## src/rtl/if_prefetch_queue.sv

```systemverilog
// if_prefetch_queue
//   Instruction-fetch front end. A PC register drives the instruction memory
//   port. Returned instructions go into a DEPTH-entry circular prefetch queue
//   that the ID stage drains. A redirect (taken branch, jump or trap) flushes
//   the queue. If a fetch is still outstanding when the redirect arrives, the
//   FSM enters DRAIN: it waits for that stale response, throws it away, and
//   then resumes fetching at the saved target.
//
// Handshakes:
//   imem_read/imem_resp : a request is raised with imem_read and
//     imem_address. It completes in the cycle where imem_resp=1, which may be
//     the same cycle the request is raised. Until then imem_read and
//     imem_address stay stable.
//   id_valid/deq : the head entry is consumed in a cycle with id_valid=1,
//     deq=1, global_stall=0 and redirect=0. In any other cycle deq has no
//     effect.
//
// Ports:
//   clk, reset_n            clock, asynchronous active-low reset
//   imem_read, imem_address fetch request and address (address = PC register)
//   imem_resp, imem_rdata   memory response strobe and data
//   redirect, redirect_pc   control-flow change and its target
//   global_stall            pipeline freeze: blocks new issue and dequeue
//   deq                     ID consumes the head entry
//   id_valid                queue is non-empty
//   instruction_out         head instruction (0 when empty)
//   pc_inc_out              head PC+2 (0 when empty)
//   reset_sig               downstream flush pulse (mirrors redirect)
//   q_count                 queue occupancy
//   dbg_state_o             fetch FSM state (0 = RUN, 1 = DRAIN)
module if_prefetch_queue #(
  parameter int unsigned      WIDTH    = 16,
  parameter int unsigned      DEPTH    = 4,
  parameter logic [WIDTH-1:0] RESET_PC = '0
) (
  input  logic                         clk,
  input  logic                         reset_n,
  output logic                         imem_read,
  output logic [WIDTH-1:0]             imem_address,
  input  logic                         imem_resp,
  input  logic [WIDTH-1:0]             imem_rdata,
  input  logic                         redirect,
  input  logic [WIDTH-1:0]             redirect_pc,
  input  logic                         global_stall,
  input  logic                         deq,
  output logic                         id_valid,
  output logic [WIDTH-1:0]             instruction_out,
  output logic [WIDTH-1:0]             pc_inc_out,
  output logic                         reset_sig,
  output logic [$clog2(DEPTH+1)-1:0]   q_count,
  output logic                         dbg_state_o
);

  localparam int unsigned CW = $clog2(DEPTH + 1);
  localparam int unsigned PW = $clog2(DEPTH);

  typedef enum logic {
    ST_RUN   = 1'b0,
    ST_DRAIN = 1'b1
  } state_e;

  state_e           state_q;
  logic [WIDTH-1:0] pc_q;
  logic [WIDTH-1:0] tgt_q;
  logic             busy_q;

  logic [CW-1:0]    count_q, count_d;
  logic [PW-1:0]    wr_ptr_q, wr_ptr_d;
  logic [PW-1:0]    rd_ptr_q, rd_ptr_d;

  logic [WIDTH-1:0] instr_mem [DEPTH];
  logic [WIDTH-1:0] pcinc_mem [DEPTH];

  logic [WIDTH-1:0] pc_plus2;
  logic             enq;
  logic             do_deq;

  // Wraps modulo 2^WIDTH, so 0xFFFE + 2 becomes 0x0000.
  assign pc_plus2 = pc_q + WIDTH'(2);

  // New issue is based on the registered count. A response can therefore
  // never land in a full queue: at most one request is outstanding, and it
  // was only issued while count < DEPTH.
  assign imem_read = busy_q
                   | (state_q == ST_DRAIN)
                   | ((state_q == ST_RUN) && (count_q < CW'(DEPTH)) && !global_stall);
  assign imem_address = pc_q;

  // Returned data is captured even during global_stall. A redirect in the
  // same cycle makes the data stale.
  assign enq    = (state_q == ST_RUN) && imem_resp && !redirect;
  assign do_deq = deq && id_valid && !global_stall && !redirect;

  assign reset_sig   = redirect;
  assign dbg_state_o = (state_q == ST_DRAIN);

  // Fetch FSM: PC, redirect target, outstanding-request flag
  always_ff @(posedge clk or negedge reset_n) begin
    if (!reset_n) begin
      state_q <= ST_RUN;
      pc_q    <= RESET_PC;
      tgt_q   <= RESET_PC;
      busy_q  <= 1'b0;
    end else begin
      // Remembers a request that has not completed yet, so that address and
      // read strobe are held regardless of stall or queue fullness.
      busy_q <= imem_read && !imem_resp;
      case (state_q)
        ST_RUN: begin
          if (redirect) begin
            if (imem_read && !imem_resp) begin
              // A fetch to the old stream is in flight: park the target.
              tgt_q   <= redirect_pc;
              state_q <= ST_DRAIN;
            end else begin
              pc_q <= redirect_pc;
            end
          end else if (imem_resp) begin
            pc_q <= pc_plus2;
          end
        end
        ST_DRAIN: begin
          if (imem_resp) begin
            // The stale response is dropped. A redirect arriving in the same
            // cycle is newer than the parked target.
            pc_q    <= redirect ? redirect_pc : tgt_q;
            state_q <= ST_RUN;
          end else if (redirect) begin
            tgt_q <= redirect_pc;
          end
        end
        default: state_q <= ST_RUN;
      endcase
    end
  end

  // Queue bookkeeping. Pointers wrap naturally because DEPTH is a power of 2.
  always_comb begin
    count_d  = count_q;
    wr_ptr_d = wr_ptr_q;
    rd_ptr_d = rd_ptr_q;
    if (redirect) begin
      count_d  = '0;
      wr_ptr_d = '0;
      rd_ptr_d = '0;
    end else begin
      if (enq)    wr_ptr_d = wr_ptr_q + PW'(1);
      if (do_deq) rd_ptr_d = rd_ptr_q + PW'(1);
      case ({enq, do_deq})
        2'b10:   count_d = count_q + CW'(1);
        2'b01:   count_d = count_q - CW'(1);
        default: count_d = count_q;
      endcase
    end
  end

  always_ff @(posedge clk or negedge reset_n) begin
    if (!reset_n) begin
      count_q  <= '0;
      wr_ptr_q <= '0;
      rd_ptr_q <= '0;
    end else begin
      count_q  <= count_d;
      wr_ptr_q <= wr_ptr_d;
      rd_ptr_q <= rd_ptr_d;
    end
  end

  // Entry storage needs no reset: it is only read while count is non-zero.
  always_ff @(posedge clk) begin
    if (enq) begin
      instr_mem[wr_ptr_q] <= imem_rdata;
      pcinc_mem[wr_ptr_q] <= pc_plus2;
    end
  end

  assign id_valid        = (count_q != '0);
  assign instruction_out = id_valid ? instr_mem[rd_ptr_q] : '0;
  assign pc_inc_out      = id_valid ? pcinc_mem[rd_ptr_q] : '0;
  assign q_count         = count_q;

endmodule
```

## config.mk

```make
export PLATFORM = asap7
export DESIGN_NAME = if_prefetch_queue
export DESIGN_NICKNAME = d
export VERILOG_FILES = /design/src/rtl/if_prefetch_queue.sv
export SDC_FILE = /design/constraint.sdc
export NUM_CORES = 1
export LEC_CHECK = 0
export BUFFER_PORTS_ARGS = -buffer_cell BUFx2_ASAP7_75t_R
export CORE_MARGIN = 1
export CORE_UTILIZATION = 54
export CORNER = TC
export DETAILED_ROUTE_END_ITERATION = 10
export GPL_ROUTABILITY_DRIVEN = 0
export PLACE_DENSITY = 0.75
export SLEW_MARGIN = 20
export SYNTH_ARGS = -nofsm -noshare
export SYNTH_HDL_FRONTEND = slang
export SYNTH_SLANG_ARGS = --single-unit
```

## constraint.sdc

```tcl
# times in ps, capacitances in fF
create_clock -name clk -period 331 [get_ports clk]
set_input_delay 33.1 -clock clk [delete_from_list [all_inputs] [get_ports clk]]
set_output_delay 33.1 -clock clk [all_outputs]
set_load 2 [all_outputs]
```

==> flow_summary.yaml, run 1 <==
run_status:
  status: "complete, but fails checks"
  violations: "negative setup slack"
timing:
  skew_ps: 6.02
  fin_hold_ws_ps: 3.34
  period_needed_ps: 338
  rsz0062_at_grt: "true"
  relSlewSlack: 0.489
  final_max_slew_viol_count: 0
  fmax_mhz: 2960
  tns_ps: -70.2
  max_slew.worst_pin.slew_ps: 163
  setup_violations: 27
  finalHoldViolations: 0
  fin_crit_sh: 1.02
  setup_slack_ps: -7.10
cells_and_area:
  drive_above_1_share: 0.400
  fillCellCount: 1165
  multi_input_area_sq_um: 60.0
  insertedDiodeCount: 0
  final_cells: 1276
  nNetsFinal: 1192
  area_growth_pct: 19.7
  regArea_sq_um: 52.9
power:
  powerDensity_nw_per_um2: 18500
  finalPower_mw: 2.72
  irDropWorstVdd_uv: 5340
  leakage_nw: 130
clock_network:
  clk_pin_slew_ps: 19
  cts_buffers: 17
  h-tree-depth: 4
  cts.path.max_buffers: 2
  clock_latency_ps: 86
  cts_sinks: 169
  tritoncts: "built"
  cts-root-buf: "BUFx4"
detailed_routing:
  m4WireLength_microns: 240
  avgViaCountPerCell: 7.00
  ant_nets: 0
  wl_m2_microns: 1010
  drtPass1Iterations: 4
  vias: 8932
  top_layer: "M5"
  wl_per_cell_microns: 2.00
  wirelength_microns: 2550
  drt_iter0_markers: 256
  remaining_drc_errors: 0
  wl_m3_microns: 1240
critical_path:
  cp_top_family: "buffers and inverters"
  rrSetupSlack_ps: 16
  r2r_cells: 5
  crit_chain: "BUFx6f, BUFx16f, NAND2x1, OA211x2, OA21x2, BUFx2"
  timing.rr.end: "imem_address[15]"
  crit_type: "reg -> out"
  endpoint_kind: "output pin"
  cp_num_buf_inv: 3
  cpPeakStageDelay_ps: 60
  r2r_start: "imem_address[4]"
  cp.required_ps: 298
  crit_path_max_fanout: 24
  slowest_stage: "DFFASRHQNx1"
  crit_arrival_ps: 305
  startpoint_type: "register"
worst_hold_path:
  hold_path.class: "in -> reg"
  hold_path_end: "tgt_q[13]"
  hold_depth: 5
  hold_start: "redirect_pc[13]"
place:
  dp_hpwl_microns: 1510
  port_buffers: 92
  pre_cts_slack_ps: 21.1
  dpl.cell_count: 1160
synthesis:
  syn_area_sq_um: 123
  syn_inst: 959
  synth_cell_types: 36
  yosys_warnings: 1
  ys.flop_type: "DFFHQNx1"
  async_flop_share: 0.243
  syn_avg_cell_area_sq_um: 0.128
  ys_ff_latch: 169
  seq_area_frac_synth: 0.431
grt:
  grt_pass1_vias: 8030
  overflow: 0
  track_usage: 0.108
  grt_pass1_wl_microns: 4020
  grt_max_degree: 57
floorplan:
  die_y_microns: 17.1
  io_pins: 93
  rows: 55
  start_util: 0.550
  coreArea_sq_um: 223
  dieArea_sq_um: 291
  fp.dieW_microns: 17.1
run:
  max_cap_viol_count: 0
## state kept, by name (all words and copies together) (netlist names)
signal	count
q_count	3
pcinc_mem	64
rd_ptr_q	2
tgt_q	16
dbg_state_o	1
wr_ptr_q	2
imem_address	16
busy_q	1
instr_mem	64
## cell type report
class                           count  share of cell area
Inverter                          102              0.0307
Sequential cell                   169               0.360
Tap cell                          110              0.0219
Tie cell                           41              0.0122
Clock inverter                      9             0.00685
Clock buffer                       23              0.0365
Multi-Input combinational cell    616               0.409
Timing Repair Buffer              206               0.123
## cells in the final DEF (no fill, tap or decap), drive strengths merged
master     netlist  layout
TIEHI            1      41
AO21           126     126
DFFASRHQN       41      41
OR2              9       9
AO32             1       1
CKINVDC          0       1
BUF             71     229
OAI21           25      25
INV            102     110
XNOR2           11      11
AOI21            8       8
NOR2            63      63
DFFHQN         128     128
AND2            63      63
NOR3             1       1
NAND3            1       1
FA               1       1
AND4             2       2
AO221            3       3
OR5              1       1
NAND2          102     102
XOR2             1       1
AND5             2       2
OAI22            3       3
OA211           74      74
OR4              8       8
OA21            60      60
OR3             37      37
AND3            14      14
## kinds of logic after synthesis
logic type,count (synthesis),synth area share
buf+inv,173,0.0807
flops,169,0.431
simple gates,303,0.220
xor+xnor,12,0.0159
fa+ha+maj,1,0.00166
other cells,1,0.000357
compound gates,300,0.250
## where the power goes
part	internal [mW]	switching, mW	leakage, nW	total [mW]
clock	0.356	0.245	9.10	0.601
combinational	0.517	0.412	84.6	0.929
sequential	1.03	0.154	36.2	1.19
total	1.91	0.812	130	2.72
## per-layer routing
| metal | track usage | vias to the layer above |
|---|---|---|
| M7 | 0 | - |
| M6 | 0 | 0 |
| M5 | 0.0233 | 0 |
| M4 | 0.0330 | 60 |
| M3 | 0.213 | 496 |
| M2 | 0.260 | 4852 |
| M1 | - | 3524 |
## worst register-to-register path, stage by stage (launching register included)
cell	delay (ps)
DFFASRHQNx1	62
OR4x2	62
OR3x1	56
OR4x1	58
OA211x2	40
OAI22x1	13
## repair_timing
action                                  4_1_cts  5_1_grt
setup buffers                                 2        0
endpoints found under the setup margin       33       32
hold endpoints to repair                    131        6
hold buffers                                 71        6
pin swaps                                     1        1
gates resized for setup                      53       17
gates cloned                                  4        1
## cell usage after synthesis, types with 2 or more instances
| master | n | area (sq um) |
|---|---|---|
| XNOR2x2 | 9 | 1.44 |
| OAI22x1 | 3 | 0.437 |
| OR4x1 | 5 | 0.510 |
| BUFx2 | 60 | 4.37 |
| AND2x2 | 63 | 5.51 |
| OAI21x1 | 25 | 2.92 |
| AND3x1 | 14 | 1.22 |
| XNOR2x1 | 2 | 0.350 |
| BUFx3 | 10 | 0.875 |
| OA21x2 | 60 | 6.12 |
| DFFHQNx1 | 128 | 37.3 |
| NAND2x1 | 102 | 8.92 |
| AO21x1 | 122 | 10.7 |
| INVx1 | 100 | 4.37 |
| NOR2x1 | 63 | 5.51 |
| AO21x2 | 4 | 0.408 |
| DFFASRHQNx1 | 41 | 15.5 |
| AND5x1 | 2 | 0.233 |
| OA211x2 | 74 | 8.63 |
| AOI21x1 | 8 | 0.933 |
| AND4x1 | 2 | 0.204 |
| OR2x2 | 8 | 0.700 |
| AO221x1 | 3 | 0.437 |
| OR4x2 | 3 | 0.350 |
| OR3x1 | 37 | 3.24 |
## worst max-delay path by stage
| stage | cells past startpoint | to | slack [ps] | from |
|---|---|---|---|---|
| after floorplan | 8 | q_count[2] | 3 | q_count[0] |
| after global placement | 5 | imem_address[15] | 25 | imem_address[3] |
| after detailed placement | 5 | imem_address[15] | 21 | imem_address[4] |
| after CTS | 6 | instruction_out[8] | -2 | rd_ptr_q[0] |
| after global routing | 6 | instruction_out[11] | -14 | rd_ptr_q[0] |
| final | 6 | instruction_out[8] | -7 | rd_ptr_q[0] |
## per-stage QoR
stage	utilization	cell area, sq um
after floorplan	-	124
after global routing	0.658	147
after CTS	0.653	146
final	0.658	147
after detailed placement	0.592	132
after global placement	0.592	132
Power figures use the tool's default switching activity.
==> run 2, diff against run 1 <==
--- a/config.mk
+++ b/config.mk
@@ -7,11 +7,11 @@
 export LEC_CHECK = 0
 export BUFFER_PORTS_ARGS = -buffer_cell BUFx2_ASAP7_75t_R
 export CORE_MARGIN = 1
-export CORE_UTILIZATION = 54
+export CORE_UTILIZATION = 60
 export CORNER = TC
 export DETAILED_ROUTE_END_ITERATION = 10
 export GPL_ROUTABILITY_DRIVEN = 0
-export PLACE_DENSITY = 0.75
+export PLACE_DENSITY = 0.82
 export SLEW_MARGIN = 20
 export SYNTH_ARGS = -nofsm -noshare
 export SYNTH_HDL_FRONTEND = slang
==> constraint.sdc (replaced) <==
# times in ps, capacitances in fF
create_clock -name clk -period 375 [get_ports clk]
set_input_delay 37.5 -clock clk [delete_from_list [all_inputs] [get_ports clk]]
set_output_delay 37.5 -clock clk [all_outputs]
set_load 2 [all_outputs]
==> flow_summary.yaml, run 2 (synthesis gave the netlist of run 1 again) <==
grt:
  track_usage: 0.109
  grt_pass1_wl_microns: 3800
  grt_max_degree: 129
  overflow: 0
  grt_pass1_vias: 8007
detailed_routing:
  ant_nets: 0
  wl_m2_microns: 897
  drtPass1Iterations: 4
  remaining_drc_errors: 0
  vias: 8852
  m4WireLength_microns: 270
  wl_m3_microns: 1170
  drt_iter0_markers: 203
  wl_per_cell_microns: 1.93
  wirelength_microns: 2390
  avgViaCountPerCell: 7.12
critical_path:
  r2r_cells: 6
  crit_path_max_fanout: 64
  r2r_start: "dbg_state_o"
  cp.required_ps: 338
  startpoint_type: "register"
  rrSetupSlack_ps: 44
  crit_type: "reg -> out"
  endpoint_kind: "output pin"
  timing.rr.end: "pcinc_mem[1][13]"
  crit_arrival_ps: 340
clock_network:
  clk_pin_slew_ps: 19
  cts-root-buf: "BUFx4"
  cts_buffers: 17
  h-tree-depth: 4
  clock_latency_ps: 86
  cts.path.max_buffers: 2
  tritoncts: "built"
  cts_sinks: 169
floorplan:
  dieArea_sq_um: 265
  die_y_microns: 16.3
  start_util: 0.613
  coreArea_sq_um: 200
  io_pins: 93
  rows: 52
  fp.dieW_microns: 16.3
worst_hold_path:
  hold_start: "redirect"
  hold_path_end: "q_count[1]"
  hold_path.class: "in -> reg"
  hold_depth: 4
place:
  dp_hpwl_microns: 1450
  dpl.cell_count: 1139
  port_buffers: 92
cells_and_area:
  multi_input_area_sq_um: 59.9
  final_common_cell: "BUFx2"
  area_growth_pct: 16.6
  nNetsFinal: 1165
  top_regs: "instr_mem (64), pcinc_mem (64)"
  regArea_sq_um: 52.9
  final_cells: 1243
  drive_above_1_share: 0.385
  final_cell_mix: "BUFx2, DFFHQNx1, AO21x1"
  insertedDiodeCount: 0
  fillCellCount: 1009
power:
  powerDensity_nw_per_um2: 16700
  irDropWorstVdd_uv: 5340
  leakage_nw: 122
timing:
  finalHoldViolations: 0
  skew_ps: 5.91
  fmax_mhz: 2650
  final_max_slew_viol_count: 0
  setup_slack_ps: -2.57
  fin_crit_sh: 1.01
  relSlewSlack: 0.461
  fin_hold_ws_ps: 6.08
  setup_violations: 7
  period_needed_ps: 378
  max_slew.worst_pin.slew_ps: 173
run_status:
  violations: "negative setup slack"
  status: "complete, but fails checks"
run:
  max_cap_viol_count: 0
run 2: cell types whose count changed in the layout (fill, tap and decap cells not counted), moves of 2 or more:
cell | before | now
BUFx12f | 3 | 0
BUFx3 | 44 | 12
BUFx4f | 3 | 0
BUFx24 | 4 | 6
BUFx2 | 138 | 161
BUFx6f | 16 | 4
run 2: area by class of cell:
cell class	count	share of cell area
clock inverter	8	0.00510
inverter	102	0.0316
clock buffer	24	0.0408
tie	41	0.0125
sequential	169	0.370
tap	104	0.0212
multi-input combinational	616	0.419
timing repair buffer	179	0.0996
run 2: per-layer routing:
layer  GRT usage  part of all wire  vias to the layer above
M2         0.255              0.37                     4770
M1             -                 -                     3469
M5        0.0256             0.022                        0
M6             0                 0                        0
M7             0                 0                        -
M4        0.0296              0.11                       62
M3         0.220              0.49                      551
run 2: metrics by stage:
step                power [mW]  utilization  cell area [sq um]  setup TNS, ps  worst slack (ps)
finish                    2.39        0.714                143          -12.2             -2.57
global route              2.46        0.714                143          -61.1             -6.24
CTS                       2.39        0.710                142              0              5.25
detailed placement        1.83        0.652                131              0              48.2
global placement          1.82        0.652                131              0              50.7
floorplan                 1.71            -                124              0              40.5
run 2: power breakdown:
part | switching, mW | internal, mW | leakage (nW) | total (mW)
Clock | 0.215 | 0.344 | 9.86 | 0.559
Sequential | 0.140 | 0.913 | 36.2 | 1.05
Combinational | 0.350 | 0.426 | 76.2 | 0.777
Total | 0.706 | 1.68 | 122 | 2.39
run 2: critical path, cell delays in order (launching register included):
cell and delay [ps]:
DFFASRHQNx1 76, BUFx24 42, NAND2x1 31, OA211x2 31
OA21x2 21, BUFx2 21
run 2: worst max path at each step:
stage | slack (ps) | endpoint | start | cells after the start
5_1_grt | -6 | pc_inc_out[12] | rd_ptr_q[0] | 5
3_5_place_dp | 48 | imem_address[15] | imem_address[2] | 5
2_1_floorplan | 40 | q_count[2] | q_count[1] | 8
4_1_cts | 5 | pc_inc_out[9] | rd_ptr_q[0] | 5
3_3_place_gp | 51 | imem_address[15] | imem_address[2] | 5
6_report | -3 | pc_inc_out[9] | rd_ptr_q[0] | 5
run 2: timing repair:
item                                   4_1_cts  5_1_grt
setup buffers                                0        2
endpoints found under the hold margin      130        0
setup endpoints to repair                   32       28
hold buffers                                68        0
cloned                                       0        2
gates resized for setup                      1        2
==> run 3, diff against run 2 <==
--- a/config.mk
+++ b/config.mk
@@ -6,6 +6,7 @@
 export NUM_CORES = 1
 export LEC_CHECK = 0
 export BUFFER_PORTS_ARGS = -buffer_cell BUFx2_ASAP7_75t_R
+export CORE_ASPECT_RATIO = 1.25
 export CORE_MARGIN = 1
 export CORE_UTILIZATION = 60
 export CORNER = TC
==> flow_summary.yaml, run 3 (synthesis gave the netlist of run 1 again) <==
run_status:
  status: "complete, but fails checks"
  violations: "negative setup slack"
detailed_routing:
  wl_per_cell_microns: 1.85
  vias: 8761
  wirelength_microns: 2310
  ant_nets: 0
  remaining_drc_errors: 0
  drtPass1Iterations: 5
  avgViaCountPerCell: 6.99
  drt_iter0_markers: 246
  wl_m2_microns: 839
  m4WireLength_microns: 232
  wl_m3_microns: 1200
critical_path:
  crit_type: "reg -> out"
  cp-endpoint: "instruction_out[9]"
  path_depth: 4
  cp_num_buf_inv: 2
  cp.required_ps: 338
  slowest_stage: "OA211x2"
  r2r_start: "imem_address[2]"
  r2r_cells: 5
  timing.rr.end: "imem_address[15]"
  crit_path_max_fanout: 106
  cpPeakStageDelay_ps: 69
  startpoint: "rd_ptr_q[0]"
  endpoint_kind: "output pin"
  cp_top_family: "compound AO/OA/AOI/OAI gates"
  rrSetupSlack_ps: 43
  crit_arrival_ps: 358
  crit_chain: "BUFx10, OA211x2, OA21x2, BUFx2"
  startpoint_type: "register"
timing:
  tns_ps: -274
  skew_ps: 6.21
  fin_crit_sh: 1.06
  period_needed_ps: 396
  max_slew.worst_pin.slew_ps: 193
  setup_violations: 21
  setup_slack_ps: -21.0
  rsz0062_at_grt: "false"
  relSlewSlack: 0.397
  final_max_slew_viol_count: 0
  finalHoldViolations: 0
  fmax_mhz: 2530
floorplan:
  fp.dieW_microns: 14.8
  io_pins: 93
  die_y_microns: 18.0
  dieArea_sq_um: 266
  rows: 58
  coreArea_sq_um: 200
  start_util: 0.614
run:
  max_cap_viol_count: 0
grt:
  grt_max_degree: 107
  track_usage: 0.109
  grt_pass1_wl_microns: 3770
  grt_pass1_vias: 8049
  overflow: 0
place:
  dp_hpwl_microns: 1450
  port_buffers: 92
  dpl_cell_area_sq_um: 131
  pre_cts_slack_ps: 46.8
cells_and_area:
  final_common_cell: "BUFx2"
  insertedDiodeCount: 0
  fillCellCount: 1027
  utilization: 0.712
  nNetsFinal: 1163
  area_growth_pct: 15.9
  final_cell_mix: "BUFx2, DFFHQNx1, AO21x1"
  fin_area_sq_um: 142
  drive_above_1_share: 0.383
  top_regs: "instr_mem (64), pcinc_mem (64)"
clock_network:
  clock_latency_ps: 86
  tritoncts: "built"
  cts-root-buf: "BUFx4"
  h-tree-depth: 4
  clk_pin_slew_ps: 18
  cts_buffers: 17
  cts_sinks: 169
  cts.path.max_buffers: 2
worst_hold_path:
  hold_path.class: "in -> reg"
power:
  irDropWorstVdd_uv: 4800
  leakage_nw: 119
  finalPower_mw: 2.35
  powerDensity_nw_per_um2: 16600
run 3: cell count changes in the layout (fill, tap and decap cells not counted), sizes merged:
cell | previous run | this run
INV | 110 | 108
run 3: routing by layer:
metal | share of wire | vias to the layer above | track usage
M1 | - | 3466 | -
M2 | 0.36 | 4746 | 0.240
M3 | 0.52 | 493 | 0.233
M4 | 0.10 | 56 | 0.0322
M5 | 0.018 | 0 | 0.0224
M6 | 0 | 0 | 0
M7 | 0 | - | 0
run 3: area by class of cell:
cell class | count | area (sq um) | share of cell area
clock buffers | 26 | 5.70 | 0.0401
clock inverters | 6 | 0.467 | 0.00328
tie cells | 41 | 1.79 | 0.0126
inverters | 102 | 4.52 | 0.0318
well taps | 116 | 3.38 | 0.0238
multi-input cells | 616 | 59.9 | 0.421
flip-flops and latches | 169 | 52.9 | 0.372
repair buffers | 177 | 13.5 | 0.0953
run 3: power by group:
group / leakage, nW / total [mW] / switching, mW / internal, mW
Sequential: 36.2 / 1.05 / 0.140 / 0.914
Combinational: 74.0 / 0.771 / 0.347 / 0.423
Clock: 9.12 / 0.530 / 0.205 / 0.325
Total: 119 / 2.35 / 0.692 / 1.66
run 3: what timing repair did:
action | in CTS | in global routing
hold buffers | 69 | 0
endpoints found under the setup margin | 32 | 25
gates resized for setup | 2 | 2
setup buffers | 0 | 0
hold endpoints to repair | 131 | 0
run 3: worst min-delay path by stage:
stage / startpoint / end / slack, ps / cells after the start
2_1_floorplan: reset_n / busy_q / 16 / 0
3_3_place_gp: tgt_q[6] / tgt_q[6] / 56 / 1
3_5_place_dp: tgt_q[4] / tgt_q[4] / 56 / 1
4_1_cts: redirect_pc[12] / tgt_q[12] / 5 / 5
5_1_grt: redirect_pc[9] / tgt_q[9] / 4 / 5
6_report: redirect_pc[1] / tgt_q[1] / 7 / 5
run 3: stage by stage:
step	cells	hold WS, ps
2_1_floorplan	999	16.3
3_3_place_gp	1152	55.9
3_5_place_dp	1152	56.5
4_1_cts	1253	4.81
5_1_grt	1253	4.28
6_report	1253	6.88
run 3: worst register-to-register path, stage delays in order (launching register included):
cell         delay [ps]
DFFASRHQNx1          77
OR4x2                65
OR3x1                57
OR4x1                58
OA211x2              39
OAI22x1              13
